File: config.mk
export PLATFORM = asap7
export DESIGN_NAME = unbyter
export DESIGN_NICKNAME = d
export VERILOG_FILES = /design/src/rtl/unbyter.sv
export SDC_FILE = /design/constraint.sdc
export NUM_CORES = 1
export LEC_CHECK = 0
export BUFFER_PORTS_ARGS = -buffer_cell BUFx2_ASAP7_75t_R
export CORE_MARGIN = 1
export CORE_UTILIZATION = 50
export CORNER = WC
export DETAILED_ROUTE_END_ITERATION = 16
export PLACE_DENSITY = 0.76
export SYNTH_ARGS = -nofsm -noshare
export SYNTH_HDL_FRONTEND = slang
export SYNTH_SLANG_ARGS = --single-unit
File: constraint.sdc
# times in ps, capacitances in fF
create_clock -name ifclk -period 870 [get_ports ifclk]
set_input_delay 87 -clock ifclk [delete_from_list [all_inputs] [get_ports ifclk]]
set_output_delay 87 -clock ifclk [all_outputs]
set_load 1 [all_outputs]
File: src/rtl/unbyter.sv
// Byte-to-word bridge on the DI bus: packs host bytes little-endian into
// DI_DATA_WIDTH words on write, and unpacks fetched words LSB-first on read.
module unbyter #(
    parameter int DI_DATA_WIDTH = 32
) (
    input  logic                     resetb,
    input  logic                     ifclk,
    input  logic                     enable,
    input  logic [31:0]              di0_len,
    input  logic                     di0_write_mode,
    input  logic                     di0_write,
    input  logic [7:0]               di0_reg_datai,
    output logic                     di0_write_rdy,
    input  logic                     di0_read_mode,
    input  logic                     di0_read_req,
    input  logic                     di0_read,
    output logic [7:0]               di0_reg_datao,
    output logic                     di0_read_rdy,
    output logic                     di1_write,
    output logic [DI_DATA_WIDTH-1:0] di1_reg_datai,
    input  logic                     di1_write_rdy,
    output logic                     di1_read_req,
    output logic                     di1_read,
    input  logic [DI_DATA_WIDTH-1:0] di1_reg_datao,
    input  logic                     di1_read_rdy
);

    localparam int unsigned BPW  = DI_DATA_WIDTH / 8;
    localparam logic [2:0]  BPW3 = 3'(BPW);

    typedef enum logic       {COLLECT, FLUSH}        wr_state_t;
    typedef enum logic [1:0] {R_IDLE, FETCH, HAVE}   rd_state_t;

    wr_state_t               wr_state, wr_state_n;
    rd_state_t               rd_state, rd_state_n;
    logic [DI_DATA_WIDTH-1:0] sr, sr_n;
    logic [2:0]              byte_pos, byte_pos_n;
    logic [2:0]              avail, avail_n;
    logic [31:0]             count, count_n;
    logic [31:0]             remaining;
    logic                    rd_rdy0, rd_rdy0_n;
    logic                    di1_write_n, di1_read_req_n, di1_read_n;
    logic                    active;

    assign active        = enable && (di0_write_mode || di0_read_mode);
    assign remaining     = di0_len - count;
    assign di0_write_rdy = enable && di0_write_mode && (wr_state == COLLECT);
    assign di0_read_rdy  = rd_rdy0 && !di0_read;
    assign di0_reg_datao = sr[7:0];
    assign di1_reg_datai = sr;

    always_ff @(posedge ifclk or negedge resetb) begin
        if (!resetb) begin
            wr_state     <= COLLECT;
            rd_state     <= R_IDLE;
            sr           <= '0;
            byte_pos     <= '0;
            avail        <= '0;
            count        <= '0;
            rd_rdy0      <= 1'b0;
            di1_write    <= 1'b0;
            di1_read_req <= 1'b0;
            di1_read     <= 1'b0;
        end else begin
            wr_state     <= wr_state_n;
            rd_state     <= rd_state_n;
            sr           <= sr_n;
            byte_pos     <= byte_pos_n;
            avail        <= avail_n;
            count        <= count_n;
            rd_rdy0      <= rd_rdy0_n;
            di1_write    <= di1_write_n;
            di1_read_req <= di1_read_req_n;
            di1_read     <= di1_read_n;
        end
    end

    always_comb begin
        wr_state_n     = wr_state;
        rd_state_n     = rd_state;
        sr_n           = sr;
        byte_pos_n     = byte_pos;
        avail_n        = avail;
        count_n        = count;
        rd_rdy0_n      = rd_rdy0;
        di1_write_n    = di1_write;
        di1_read_req_n = di1_read_req;
        di1_read_n     = di1_read;

        if (!active) begin
            // partial words are dropped here, never flushed
            wr_state_n     = COLLECT;
            rd_state_n     = R_IDLE;
            sr_n           = '0;
            byte_pos_n     = '0;
            avail_n        = '0;
            count_n        = '0;
            rd_rdy0_n      = 1'b0;
            di1_write_n    = 1'b0;
            di1_read_req_n = 1'b0;
            di1_read_n     = 1'b0;
        end else if (di0_write_mode) begin
            case (wr_state)
                COLLECT: begin
                    if (di0_write) begin
                        for (int unsigned i = 0; i < BPW; i++) begin
                            if (byte_pos == 3'(i))
                                sr_n[8*i +: 8] = di0_reg_datai;
                        end
                        byte_pos_n = byte_pos + 3'd1;
                        count_n    = count + 32'd1;
                        if ((byte_pos + 3'd1 == BPW3) ||
                            (di0_len != '0 && count + 32'd1 == di0_len))
                            wr_state_n = FLUSH;
                    end
                end
                FLUSH: begin
                    if (di1_write) begin
                        di1_write_n = 1'b0;
                        sr_n        = '0;
                        byte_pos_n  = '0;
                        wr_state_n  = COLLECT;
                    end else if (di1_write_rdy) begin
                        di1_write_n = 1'b1;
                    end
                end
                default: wr_state_n = COLLECT;
            endcase
        end else begin
            case (rd_state)
                R_IDLE: begin
                    if (di0_read_req) begin
                        if (avail != '0) begin
                            rd_rdy0_n  = 1'b1;
                            rd_state_n = HAVE;
                        end else begin
                            di1_read_req_n = 1'b1;
                            rd_state_n     = FETCH;
                        end
                    end
                end
                FETCH: begin
                    if (di1_read) begin
                        sr_n           = di1_reg_datao;
                        di1_read_n     = 1'b0;
                        di1_read_req_n = 1'b0;
                        rd_rdy0_n      = 1'b1;
                        rd_state_n     = HAVE;
                        // the final word of a bounded transfer only yields the bytes still owed
                        if (di0_len != '0 && count < di0_len && remaining < 32'(BPW))
                            avail_n = remaining[2:0];
                        else
                            avail_n = BPW3;
                    end else if (di1_read_rdy) begin
                        di1_read_n = 1'b1;
                    end
                end
                HAVE: begin
                    if (di0_read && rd_rdy0) begin
                        sr_n       = sr >> 8;
                        avail_n    = avail - 3'd1;
                        count_n    = count + 32'd1;
                        rd_rdy0_n  = 1'b0;
                        rd_state_n = R_IDLE;
                    end
                end
                default: rd_state_n = R_IDLE;
            endcase
        end
    end

endmodule
# Word-level counts from Yosys, hierarchy flattened
# Cells that the tools add are included.
# totals
reg_bits	77
inputBits	82
elab_cells	146
# classes
n_addsub	4
magnitude_cmp	2
n_eq_ne	34
muxes	65
bitwise_logic	1
reduce_logical	27
# ops
operator	count
two-way mux 32 bit	12
one-hot mux 32 bit (2 select lines)	2
adder 32 x 1 -> 32 bit, second input constant	1
== test 32 bit	1
< comparator 32 x 3 -> 1 bit, second input constant	1
< comparator 32 bit	1
two-way mux 8 bit	4
nonzero test 32 bit	1
subtractor 32 bit	1
AND reduction 6 bit	5
two-way mux 3 bit	9
inequality test 3 bit, second input constant	9
two-way mux 1 bit	26
inequality test 4 x 3 -> 1 bit, second input constant	4
inequality test 4 bit, second input constant	4
two-way mux 2 bit	6
one-hot mux 3 bit (2 select lines)	2
AND reduction 4 bit	3
logical AND 1 bit	8
== test 3 x 2 -> 1 bit, second input constant	2
inequality test 2 bit, second input constant	3
inequality test 3 x 1 -> 1 bit, second input constant	2
inequality test 3 x 2 -> 1 bit, second input constant	2
one-hot mux 2 bit (3 select lines)	1
other kinds (20)	23

# Logic depth before layout (Yosys ltp)
# Gate-level depths: netlist (run 1).
# depth
depth_word	9
ltp_mapped	13
depth_no_buf	12

# Worst setup path after synthesis (run 1)
# Ideal clock, no wire load.
# synth_path
kind	register to register
startpoint	reg count[2]
endpoint	reg wr_state
arrival_time_ps	799.4
t_required_ps	835.5
slack_ps	36.1
stages_incl_launch_ff	14
path_cell_list	DFFASRHQNx1 BUFx4f OR4x1 OR4x1 OR5x1 BUFx3 OR5x1 OR2x2 BUFx6f OR4x1 XNOR2x1 AND5x1 AND5x1 AO21x1
# synth_via
elab_chain_cells	9
# synth_lines
element	line_no	text
from (decl)	39	logic [31:0] count, count_n;
from (signal assigned)	70	count <= count_n;
adder 32 x 1 -> 32 bit	113	(di0_len != '0 && count + 32'd1 == di0_len))
== test 32 bit	113	
logical AND 1 bit	113	
logical OR 1 bit	112	if ((byte_pos + 3'd1 == BPW3) ||
two-way mux 1 bit	112	
two-way mux 1 bit	105	if (di0_write) begin
one-hot mux 1 bit (2 select lines)	103	case (wr_state)
two-way mux 1 bit	102	end else if (di0_write_mode) begin
two-way mux 1 bit	90	if (!active) begin
to (signal assigned)	65	wr_state <= wr_state_n;
to (decl)	34	wr_state_t wr_state, wr_state_n;
# No other way between the ends. The select of a mux whose other input is x is not followed.
# A chain may end at the register's enable or synchronous reset.

# Final worst setup path (run 1)
# layout_path
startpoint	reg count[0]
endpoint	reg wr_state
# Same word-level chain as after synthesis.

==> results of run 1 <==
## layer usage
metal	global-route usage	part of all wire
M3	0.220	0.48
M7	0.00226	0.0021
M6	0.00124	0.0011
M2	0.268	0.36
M5	0.0295	0.038
M4	0.0263	0.12
## state kept, by name (all words and copies together) (netlist names)
register and count:
avail 3, byte_pos 3, count 32, di1_read 1, di1_read_req 1, di1_reg_datai 32
di1_write 1, rd_rdy0 1, rd_state 2, wr_state 1
## cell usage in the layout, fill, tap and decap left out, drive strengths merged, types with 39 or more instances in the layout
cell type,instances
XNOR2,40
OA211,40
AND3,72
TIEHI,77
NAND2,56
BUF,158
XOR2,40
OR2,39
INV,70
OR3,39
AO21,94
OA21,54
DFFASRHQN,77
AND2,50
## area by class of cell
type | count | share of cell area
clock buffer | 10 | 0.00829
clock inverter | 6 | 0.00829
inverter | 66 | 0.0219
multi-input combinational | 742 | 0.608
sequential | 77 | 0.221
tap | 112 | 0.0248
tie | 77 | 0.0255
timing repair buffer | 148 | 0.0819
## synth_stat cells, types with 11 or more instances
| cell type | number |
|---|---|
| AND2x2 | 50 |
| AND3x1 | 72 |
| AND4x1 | 22 |
| AO21x1 | 94 |
| AO221x1 | 32 |
| AO32x1 | 13 |
| AOI21x1 | 14 |
| BUFx2 | 68 |
| DFFASRHQNx1 | 77 |
| INVx1 | 66 |
| MAJx2 | 13 |
| NAND2x1 | 56 |
| NOR2x1 | 30 |
| OA211x2 | 40 |
| OA21x2 | 54 |
| OAI21x1 | 24 |
| OR2x2 | 39 |
| OR3x1 | 39 |
| OR4x1 | 22 |
| OR5x1 | 11 |
| XNOR2x2 | 38 |
| XOR2x2 | 40 |
## power by group through the flow
stage | sequential, uW | combinational [uW] | clock [uW]
floorplan | 90.6 | 129 | 0
global placement | 92.7 | 160 | 0
detailed placement | 92.9 | 161 | 0
CTS | 91.0 | 162 | 57.8
global route | 92.0 | 170 | 60.1
finish | 91.0 | 162 | 56.9
## metrics by stage
stage	worst slack [ps]	hold slack (ps)	total power, uW	utilization
2_1_floorplan	36.1	58.8	219	-
3_3_place_gp	79.2	102	253	0.561
3_5_place_dp	72.8	103	254	0.561
4_1_cts	64.9	15.5	311	0.571
5_1_grt	45.1	14.9	322	0.571
6_report	61.1	13.1	310	0.571
## cell families after synthesis
| family | after synthesis | share of synthesized area |
|---|---|---|
| other cells | 1 | 0.000371 |
| flops | 77 | 0.248 |
| simple gates | 352 | 0.275 |
| xor+xnor | 80 | 0.109 |
| compound gates | 296 | 0.281 |
| buf+inv | 139 | 0.0710 |
| fa+ha+maj | 14 | 0.0162 |
## worst max path at each step
stage                   from        to  slack [ps]  depth (start not counted)
floorplan           count[2]  wr_state          36                         13
global placement    count[0]  wr_state          79                         10
detailed placement  count[0]  wr_state          73                         10
CTS                 count[0]  wr_state          65                         10
global route        count[0]  wr_state          45                         10
finish              count[0]  wr_state          61                         10
==> flow_metrics.env, run 1 <==
export IMPL_status="finished clean"
export IMPL_ant_nets=0
export IMPL_avgSynthCellArea_sq_um=0.123
export IMPL_rsz0062_at_grt="false"
export IMPL_fin_cells=1238
export IMPL_grt_pass1_wl_mm=4.39
export IMPL_drc=0
export IMPL_fillers=1300
export IMPL_switching_share=0.408
export IMPL_cts_repair_resized=0
export IMPL_path_buf_inv=0
export IMPL_cp_max_fo=8
export IMPL_ys_async_sr_fraction=1.00
export IMPL_p_clk_frac=0.183
export IMPL_stdcell_area_sq_um=132
export IMPL_clk_path_buf_depth=2
export IMPL_syn_inst=959
export IMPL_path_delay_family="simple AND/OR/NAND/NOR gates"
export IMPL_hpwlAfterDp_mm=2.21
export IMPL_grt_max_degree=43
export IMPL_ys_ff_latch=77
export IMPL_cts_root_buffer="BUFx4"
export IMPL_num_rows=56
export IMPL_drive_above_1_share=0.394
export IMPL_cp_slowest_cell="DFFASRHQNx1"
export IMPL_synth_area_leaders="DFFASRHQNx1 (25%), AO21x1 (7.0%), XOR2x2 (5.4%)"
export IMPL_final_nets=1204
export IMPL_fmaxAchievable_mhz=1240
export IMPL_ios=127
export IMPL_r2r_cells=10
export IMPL_avgViaCountPerCell=8.05
export IMPL_seq_power_share=0.293
export IMPL_finalHoldViolCount=0
export IMPL_relSlewSlack=0.236
export IMPL_timing_setup_tns_ps=0
export IMPL_final_period_utilization=0.930
export IMPL_min_period_ps=809
export IMPL_start_util=0.510
export IMPL_multi_input_area_sq_um=80.2
export IMPL_insertion_delay_ps=97
export IMPL_clock_skew_ps=7.44
export IMPL_dr_pass1_iters=4
export IMPL_syn2layout_area_growth_pct=12.0
export IMPL_min_path_type="in -> async"
export IMPL_clock_sinks=77
export IMPL_grt_use_total=0.112
export IMPL_cts_buffers=9
export IMPL_cap_viol_max_count=0
export IMPL_synthDistinctLibCells=37
export IMPL_crit_path_end_kind="register"
export IMPL_postCtsSetupBuffers=0
export IMPL_synthFlopType="DFFASRHQNx1"
export IMPL_critPathArrivalTime_ps=880
export IMPL_slew_violations=0
export IMPL_leakage_uw=1.33
export IMPL_worst_pin_slew_ps=244
export IMPL_cts_tree="built"
export IMPL_place_gp_congestion=0.625
export IMPL_yosysSeqAreaShare=0.248
export IMPL_totalWireLength_mm=2.83
export IMPL_die_h_um=17.3
export IMPL_crit_path_start_kind="register"
export IMPL_wl_m4_um=334
export IMPL_powerDensity_mw_per_mm2=2350
export IMPL_synth_top_area_share=0.248
export IMPL_dpl_instance_area_sq_um=130
export IMPL_r2r_setup_slack_ps=61
export IMPL_dr_wl_m3_mm=1.36
export IMPL_cts_clk_slew_worst_paths_ps=42
export IMPL_seq_area_sq_um=29.2
export IMPL_criticalPathCategory="reg -> reg"
export IMPL_netlist_area_sq_um=118
export IMPL_synth_warnings=1
export IMPL_cts_max_level=3
export IMPL_regToRegEndpoint="wr_state"
export IMPL_grt_overflow_total=0
export IMPL_placedCellCount=1222
export IMPL_timing_rr_start="count[0]"
export IMPL_portBuffers=126
export IMPL_max_stage_delay_ps=129
export IMPL_n_antenna_cell=0
export IMPL_drt_iter0_drc=238
export IMPL_synth_top_cell_by_area="DFFASRHQNx1"
export IMPL_grt_pass1_vias=8684
export IMPL_vias=9970
export IMPL_crit_chain="OR4x1, OR4x1, OR5x1, OR5x1, OR2x2, OR4x1, XNOR2x1, AND5x1, AND5x1, AO21x1"
export IMPL_pwr_share_comb=0.523
export IMPL_dieArea_sq_um=301
export IMPL_internal_power_uw=182
export IMPL_wire_per_inst_um=2.29
export IMPL_holdBufCountCts=0
export IMPL_cpMostUsedCell="OR4x1"
export IMPL_cp_required_ps=941
export IMPL_core_area_sq_um=231
export IMPL_die_w_um=17.3
export IMPL_setup_viol=0
export IMPL_p_switching_uw=127
export IMPL_drt_m2_wl_mm=1.02
export IMPL_ir_drop_mv=1.38
(Power assumes the default switching activity.)
==> run 2, diff against run 1 <==
--- a/config.mk
+++ b/config.mk
@@ -10,7 +10,7 @@
 export CORE_UTILIZATION = 50
 export CORNER = WC
 export DETAILED_ROUTE_END_ITERATION = 16
-export PLACE_DENSITY = 0.76
+export PLACE_DENSITY_LB_ADDON = 0.2
 export SYNTH_ARGS = -nofsm -noshare
 export SYNTH_HDL_FRONTEND = slang
 export SYNTH_SLANG_ARGS = --single-unit
==> run 2 against run 1 <==
  * First-iteration DRC count grew 45%
  * Register-to-register slack gained 5 ps
  * Flip-flop and latch count did not move
  * Wire length increased by 2.6%
  * Maximum frequency increased by 0.68%
  * Final area fell by 0.27%
  * Core utilization decreased by 0.15 points
  * Count of clock-buffer cells in the layout increased by 1
  * Clock power down 3.5%
  * Power shrank 0.51%
  * Highest routed layer is now M5
==> flow_metrics.env, run 2 (same netlist as run 1, synthesis figures left out) <==
export IMPL_path_buf_inv=0
export IMPL_place_gp_congestion=0.607
export IMPL_cts_clk_slew_worst_paths_ps=42
export IMPL_max_stage_delay_ps=137
export IMPL_postCtsSetupBuffers=0
export IMPL_slew_violations=0
export IMPL_grt_pass1_wl_mm=4.47
export IMPL_drt_iter0_drc=346
export IMPL_ir_drop_mv=1.16
export IMPL_postLayoutCoreUtil=0.569
export IMPL_cp_slowest_cell="DFFASRHQNx1"
export IMPL_crit_path_start_kind="register"
export IMPL_leakage_uw=1.33
export IMPL_num_rows=56
export IMPL_ant_nets=0
export IMPL_grt_max_degree=52
export IMPL_drive_above_1_share=0.394
export IMPL_crit_path_end_kind="register"
export IMPL_start_util=0.510
export IMPL_cap_viol_max_count=0
export IMPL_final_cell_mix="BUFx2 (146), AO21x1 (94), DFFASRHQNx1 (77), TIEHIx1 (77), AND3x1 (72)"
export IMPL_totalWireLength_mm=2.91
export IMPL_vias=9919
export IMPL_min_path_type="in -> async"
export IMPL_die_w_um=17.3
export IMPL_portBuffers=126
export IMPL_core_area_sq_um=231
export IMPL_wire_per_inst_um=2.35
export IMPL_die_h_um=17.3
export IMPL_syn2layout_area_growth_pct=11.7
export IMPL_dr_wl_m3_mm=1.33
export IMPL_clock_sinks=77
export IMPL_cts_root_buffer="BUFx4"
export IMPL_rsz0062_at_grt="false"
export IMPL_drt_m2_wl_mm=1.11
export IMPL_finalHoldViolCount=0
export IMPL_power_uw=309
export IMPL_grt_pass1_vias=8628
export IMPL_worst_pin_slew_ps=235
export IMPL_final_period_utilization=0.923
export IMPL_placedCellCount=1220
export IMPL_fmaxAchievable_mhz=1240
export IMPL_min_period_ps=803
export IMPL_criticalPathCategory="reg -> reg"
export IMPL_grt_overflow_total=0
export IMPL_cts_tree="built"
export IMPL_powerDensity_mw_per_mm2=2350
export IMPL_timing_setup_tns_ps=0
export IMPL_path_delay_family="simple AND/OR/NAND/NOR gates"
export IMPL_insertion_delay_ps=97
export IMPL_final_common_cell="BUFx2"
export IMPL_hpwlAfterDp_mm=2.27
export IMPL_grt_use_total=0.114
export IMPL_drc=0
export IMPL_cp_required_ps=940
export IMPL_n_antenna_cell=0
export IMPL_status="finished clean"
export IMPL_dr_pass1_iters=4
export IMPL_cts_repair_resized=0
export IMPL_ios=127
export IMPL_final_nets=1203
export IMPL_wl_m4_um=361
export IMPL_cp_startpoint="count[6]"
export IMPL_cp_max_fo=8
export IMPL_fin_cells=1237
export IMPL_relSlewSlack=0.266
export IMPL_setup_viol=0
export IMPL_routed_top_layer="M5"
export IMPL_dieArea_sq_um=301
export IMPL_timing_rr_start="count[6]"
export IMPL_cts_buffers=9
export IMPL_avgViaCountPerCell=8.02
export IMPL_clk_path_buf_depth=2
export IMPL_clock_skew_ps=7.65
export IMPL_cts_max_level=3
export IMPL_crit_chain="OR3x1, OR4x1, OR5x1, OR5x1, OR2x2, OR4x1, XNOR2x1, AND5x1, AND5x1, AO21x1"
export IMPL_critPathArrivalTime_ps=874
run 2: cell count changes in the layout (fill, tap and decap cells not counted), sizes merged:
cell,before,now
CKINVDC,2,1
run 2: final cells by class:
cell class | instances | area (sq um)
repair buffers | 147 | 10.7
multi-input cells | 742 | 80.2
well taps | 112 | 3.27
clock inverters | 5 | 0.729
fillers | 1346 | 99.5
tie cells | 77 | 3.37
flip-flops and latches | 77 | 29.2
inverters | 66 | 2.89
clock buffers | 11 | 1.17
run 2: path summary, 6_finish.rpt:
check                                         end  slack [ps]  cells after the start
max in group asynchronous               count[26]         660                      3
min in group ifclk                      di1_write          37                      3
worst min-delay path                      rd_rdy0          16                      2
worst max-delay path                     wr_state          67                     10
worst min register to register  di1_reg_datai[29]         103                      2
worst max register to register           wr_state          67                     10
run 2: routing by layer:
layer | up-vias | GRT usage
M2 | 5400 | 0.291
M5 | 0 | 0.0314
M6 | 0 | 0
M4 | 108 | 0.0262
M1 | 3697 | -
M7 | - | 0
M3 | 714 | 0.214
run 2: per-stage QoR:
stage          setup slack, ps  instance area [sq um]  hold WS, ps
5_1_grt                   49.1                    132         12.3
6_report                  66.6                    132         16.4
3_5_place_dp              72.3                    130          103
4_1_cts                   68.6                    132         18.4
2_1_floorplan             36.1                    121         58.8
3_3_place_gp              83.4                    130          102
run 2: power breakdown:
part           switching [uW]  leakage, uW  internal (uW)
Sequential               9.82        0.158           81.1
Clock                    33.3       0.0281           21.5
Combinational            82.0         1.14           79.6
run 2: timing repair:
action | CTS | global route
hold buffers | 1 | 0
endpoints found under the setup margin | 0 | 0
endpoints found under the hold margin | 7 | 0
run 2: worst reg2reg max path: cells and delay by family, from the launching register on:
| kind | cells | stage delay [ps] |
|---|---|---|
| compound gates | 1 | 30 |
| xor+xnor | 1 | 22 |
| flops | 1 | 137 |
| simple gates | 8 | 589 |
==> run 3, diff against run 2 <==
--- a/config.mk
+++ b/config.mk
@@ -6,9 +6,11 @@
 export NUM_CORES = 1
 export LEC_CHECK = 0
 export BUFFER_PORTS_ARGS = -buffer_cell BUFx2_ASAP7_75t_R
+export CAP_MARGIN = 0
 export CORE_MARGIN = 1
 export CORE_UTILIZATION = 50
 export CORNER = WC
+export CTS_BUF_LIST = BUFx4_ASAP7_75t_R BUFx8_ASAP7_75t_R
 export DETAILED_ROUTE_END_ITERATION = 16
 export PLACE_DENSITY_LB_ADDON = 0.2
 export SYNTH_ARGS = -nofsm -noshare
==> run 3 against run 2 <==
  * Maximum frequency barely moved
  * Largest cell class unchanged
  * Clock skew is 0.27 ps higher
  * Largest power group unchanged
  * Worst setup slack worse by 0.20 ps
  * Sequential share of layout area barely moved
  * Global-route usage about the same
  * Clock power up 1%
  * Wire length hardly changed
  * Critical endpoint unchanged
==> flow_metrics.env, run 3 (same netlist as run 1, synthesis figures left out) <==
export IMPL_ios=127
export IMPL_holdBufCountCts=1
export IMPL_slew_violations=0
export IMPL_die_w_um=17.3
export IMPL_grt_pass1_vias=8637
export IMPL_clk_path_buf_depth=2
export IMPL_drt_iter0_drc=342
export IMPL_ant_nets=0
export IMPL_worst_pin_slew_ps=234
export IMPL_wire_per_inst_um=2.35
export IMPL_core_area_sq_um=231
export IMPL_start_util=0.510
export IMPL_cts_buffers=9
export IMPL_drive_above_1_share=0.394
export IMPL_rsz0062_at_grt="false"
export IMPL_drc=0
export IMPL_powerDensity_mw_per_mm2=2360
export IMPL_internal_power_uw=183
export IMPL_cap_viol_max_count=0
export IMPL_pwr_share_comb=0.526
export IMPL_n_antenna_cell=0
export IMPL_cts_root_buffer="BUFx4"
export IMPL_postCtsSetupBuffers=0
export IMPL_cp_required_ps=940
export IMPL_cts_tree="built"
export IMPL_fillers=1346
export IMPL_grt_pass1_wl_mm=4.47
export IMPL_timing_setup_tns_ps=0
export IMPL_wl_m4_um=361
export IMPL_worst_slack_ps=66.4
export IMPL_crit_path_end_kind="register"
export IMPL_ir_drop_mv=1.14
export IMPL_num_rows=56
export IMPL_totalWireLength_mm=2.91
export IMPL_grt_use_total=0.114
export IMPL_final_period_utilization=0.924
export IMPL_min_path_type="in -> async"
export IMPL_leakage_uw=1.33
export IMPL_finalHoldViolCount=0
export IMPL_seq_power_share=0.294
export IMPL_vias=10033
export IMPL_final_cell_mix="BUFx2 (145), AO21x1 (94), DFFASRHQNx1 (77), TIEHIx1 (77), AND3x1 (72)"
export IMPL_crit_path_start_kind="register"
export IMPL_cts_max_level=3
export IMPL_status="finished clean"
export IMPL_grt_max_degree=52
export IMPL_avgViaCountPerCell=8.11
export IMPL_drt_m2_wl_mm=1.10
export IMPL_power_uw=310
export IMPL_portBuffers=126
export IMPL_routed_top_layer="M5"
export IMPL_dp_slack_ps=72.3
export IMPL_switching_share=0.405
export IMPL_final_common_cell="BUFx2"
export IMPL_insertion_delay_ps=97
export IMPL_die_h_um=17.3
export IMPL_critPathArrivalTime_ps=874
export IMPL_cp_max_fo=8
export IMPL_dr_pass1_iters=5
export IMPL_p_switching_uw=126
export IMPL_criticalPathCategory="reg -> reg"
export IMPL_cts_repair_resized=0
export IMPL_dieArea_sq_um=301
export IMPL_clock_sinks=77
export IMPL_dr_wl_m3_mm=1.33
export IMPL_fmaxAchievable_mhz=1240
export IMPL_final_nets=1203
export IMPL_hpwlAfterDp_mm=2.27
export IMPL_place_gp_congestion=0.607
export IMPL_p_clk_frac=0.180
export IMPL_relSlewSlack=0.268
export IMPL_r2r_cells=10
export IMPL_grt_overflow_total=0
export IMPL_min_period_ps=804
export IMPL_cts_clk_slew_worst_paths_ps=43
export IMPL_clock_skew_ps=7.92
export IMPL_postLayoutCoreUtil=0.569
export IMPL_syn2layout_area_growth_pct=11.7
export IMPL_setup_viol=0
==> run 3: changes by cell type in the layout (fill, tap and decap cells not counted) <==
cell,before,now
BUFx2,146,145
BUFx4,9,10
==> run 3: final cells by class <==
cell class	count	area, sq um	area share
tie	77	3.37	0.0256
timing repair buffer	147	10.7	0.0817
multi-input combinational	742	80.2	0.609
tap	112	3.27	0.0248
clock buffer	11	1.20	0.00909
inverter	66	2.89	0.0219
sequential	77	29.2	0.222
clock inverter	5	0.729	0.00554
==> run 3: final timing paths <==
| kind | slack, ps | from | end |
|---|---|---|---|
| max | 66 | count[0] | wr_state |
| min | 17 | resetb | rd_rdy0 |
| max reg2reg | 66 | count[0] | wr_state |
| min reg2reg | 103 | di1_reg_datai[24] | di1_reg_datai[24] |
| max in group asynchronous | 659 | resetb | count[26] |
| min in group ifclk | 37 | di1_write_rdy | di1_write |
==> run 3: power groups by stage <==
stage | clock network (uW) | logic (uW) | registers [uW]
2_1_floorplan | 0 | 129 | 90.6
3_3_place_gp | 0 | 161 | 92.8
3_5_place_dp | 0 | 162 | 93.0
4_1_cts | 56.6 | 162 | 91.0
5_1_grt | 59.5 | 170 | 91.9
6_report | 55.7 | 163 | 91.1
==> run 3: through the flow <==
stage | cell area [sq um] | cells | hold WS, ps
6_report | 132 | 1237 | 16.9
4_1_cts | 132 | 1237 | 18.8
3_5_place_dp | 130 | 1220 | 103
5_1_grt | 132 | 1237 | 13.2
3_3_place_gp | 130 | 1220 | 102
2_1_floorplan | 121 | 1035 | 58.8
==> run 3: worst max-delay path, cell delays in order (launching register included) <==
cell and delay, ps:
DFFASRHQNx1 123, OR4x1 75, OR4x1 82, OR5x1 90, OR5x1 99, OR2x2 63
OR4x1 74, XNOR2x1 22, AND5x1 58, AND5x1 62, AO21x1 29
==> run 3: metal layers <==
layer | vias to the layer above | GRT usage
M1 | 3697 | -
M2 | 5514 | 0.291
M3 | 705 | 0.214
M4 | 117 | 0.0262
M5 | 0 | 0.0310
M6 | 0 | 0
M7 | - | 0
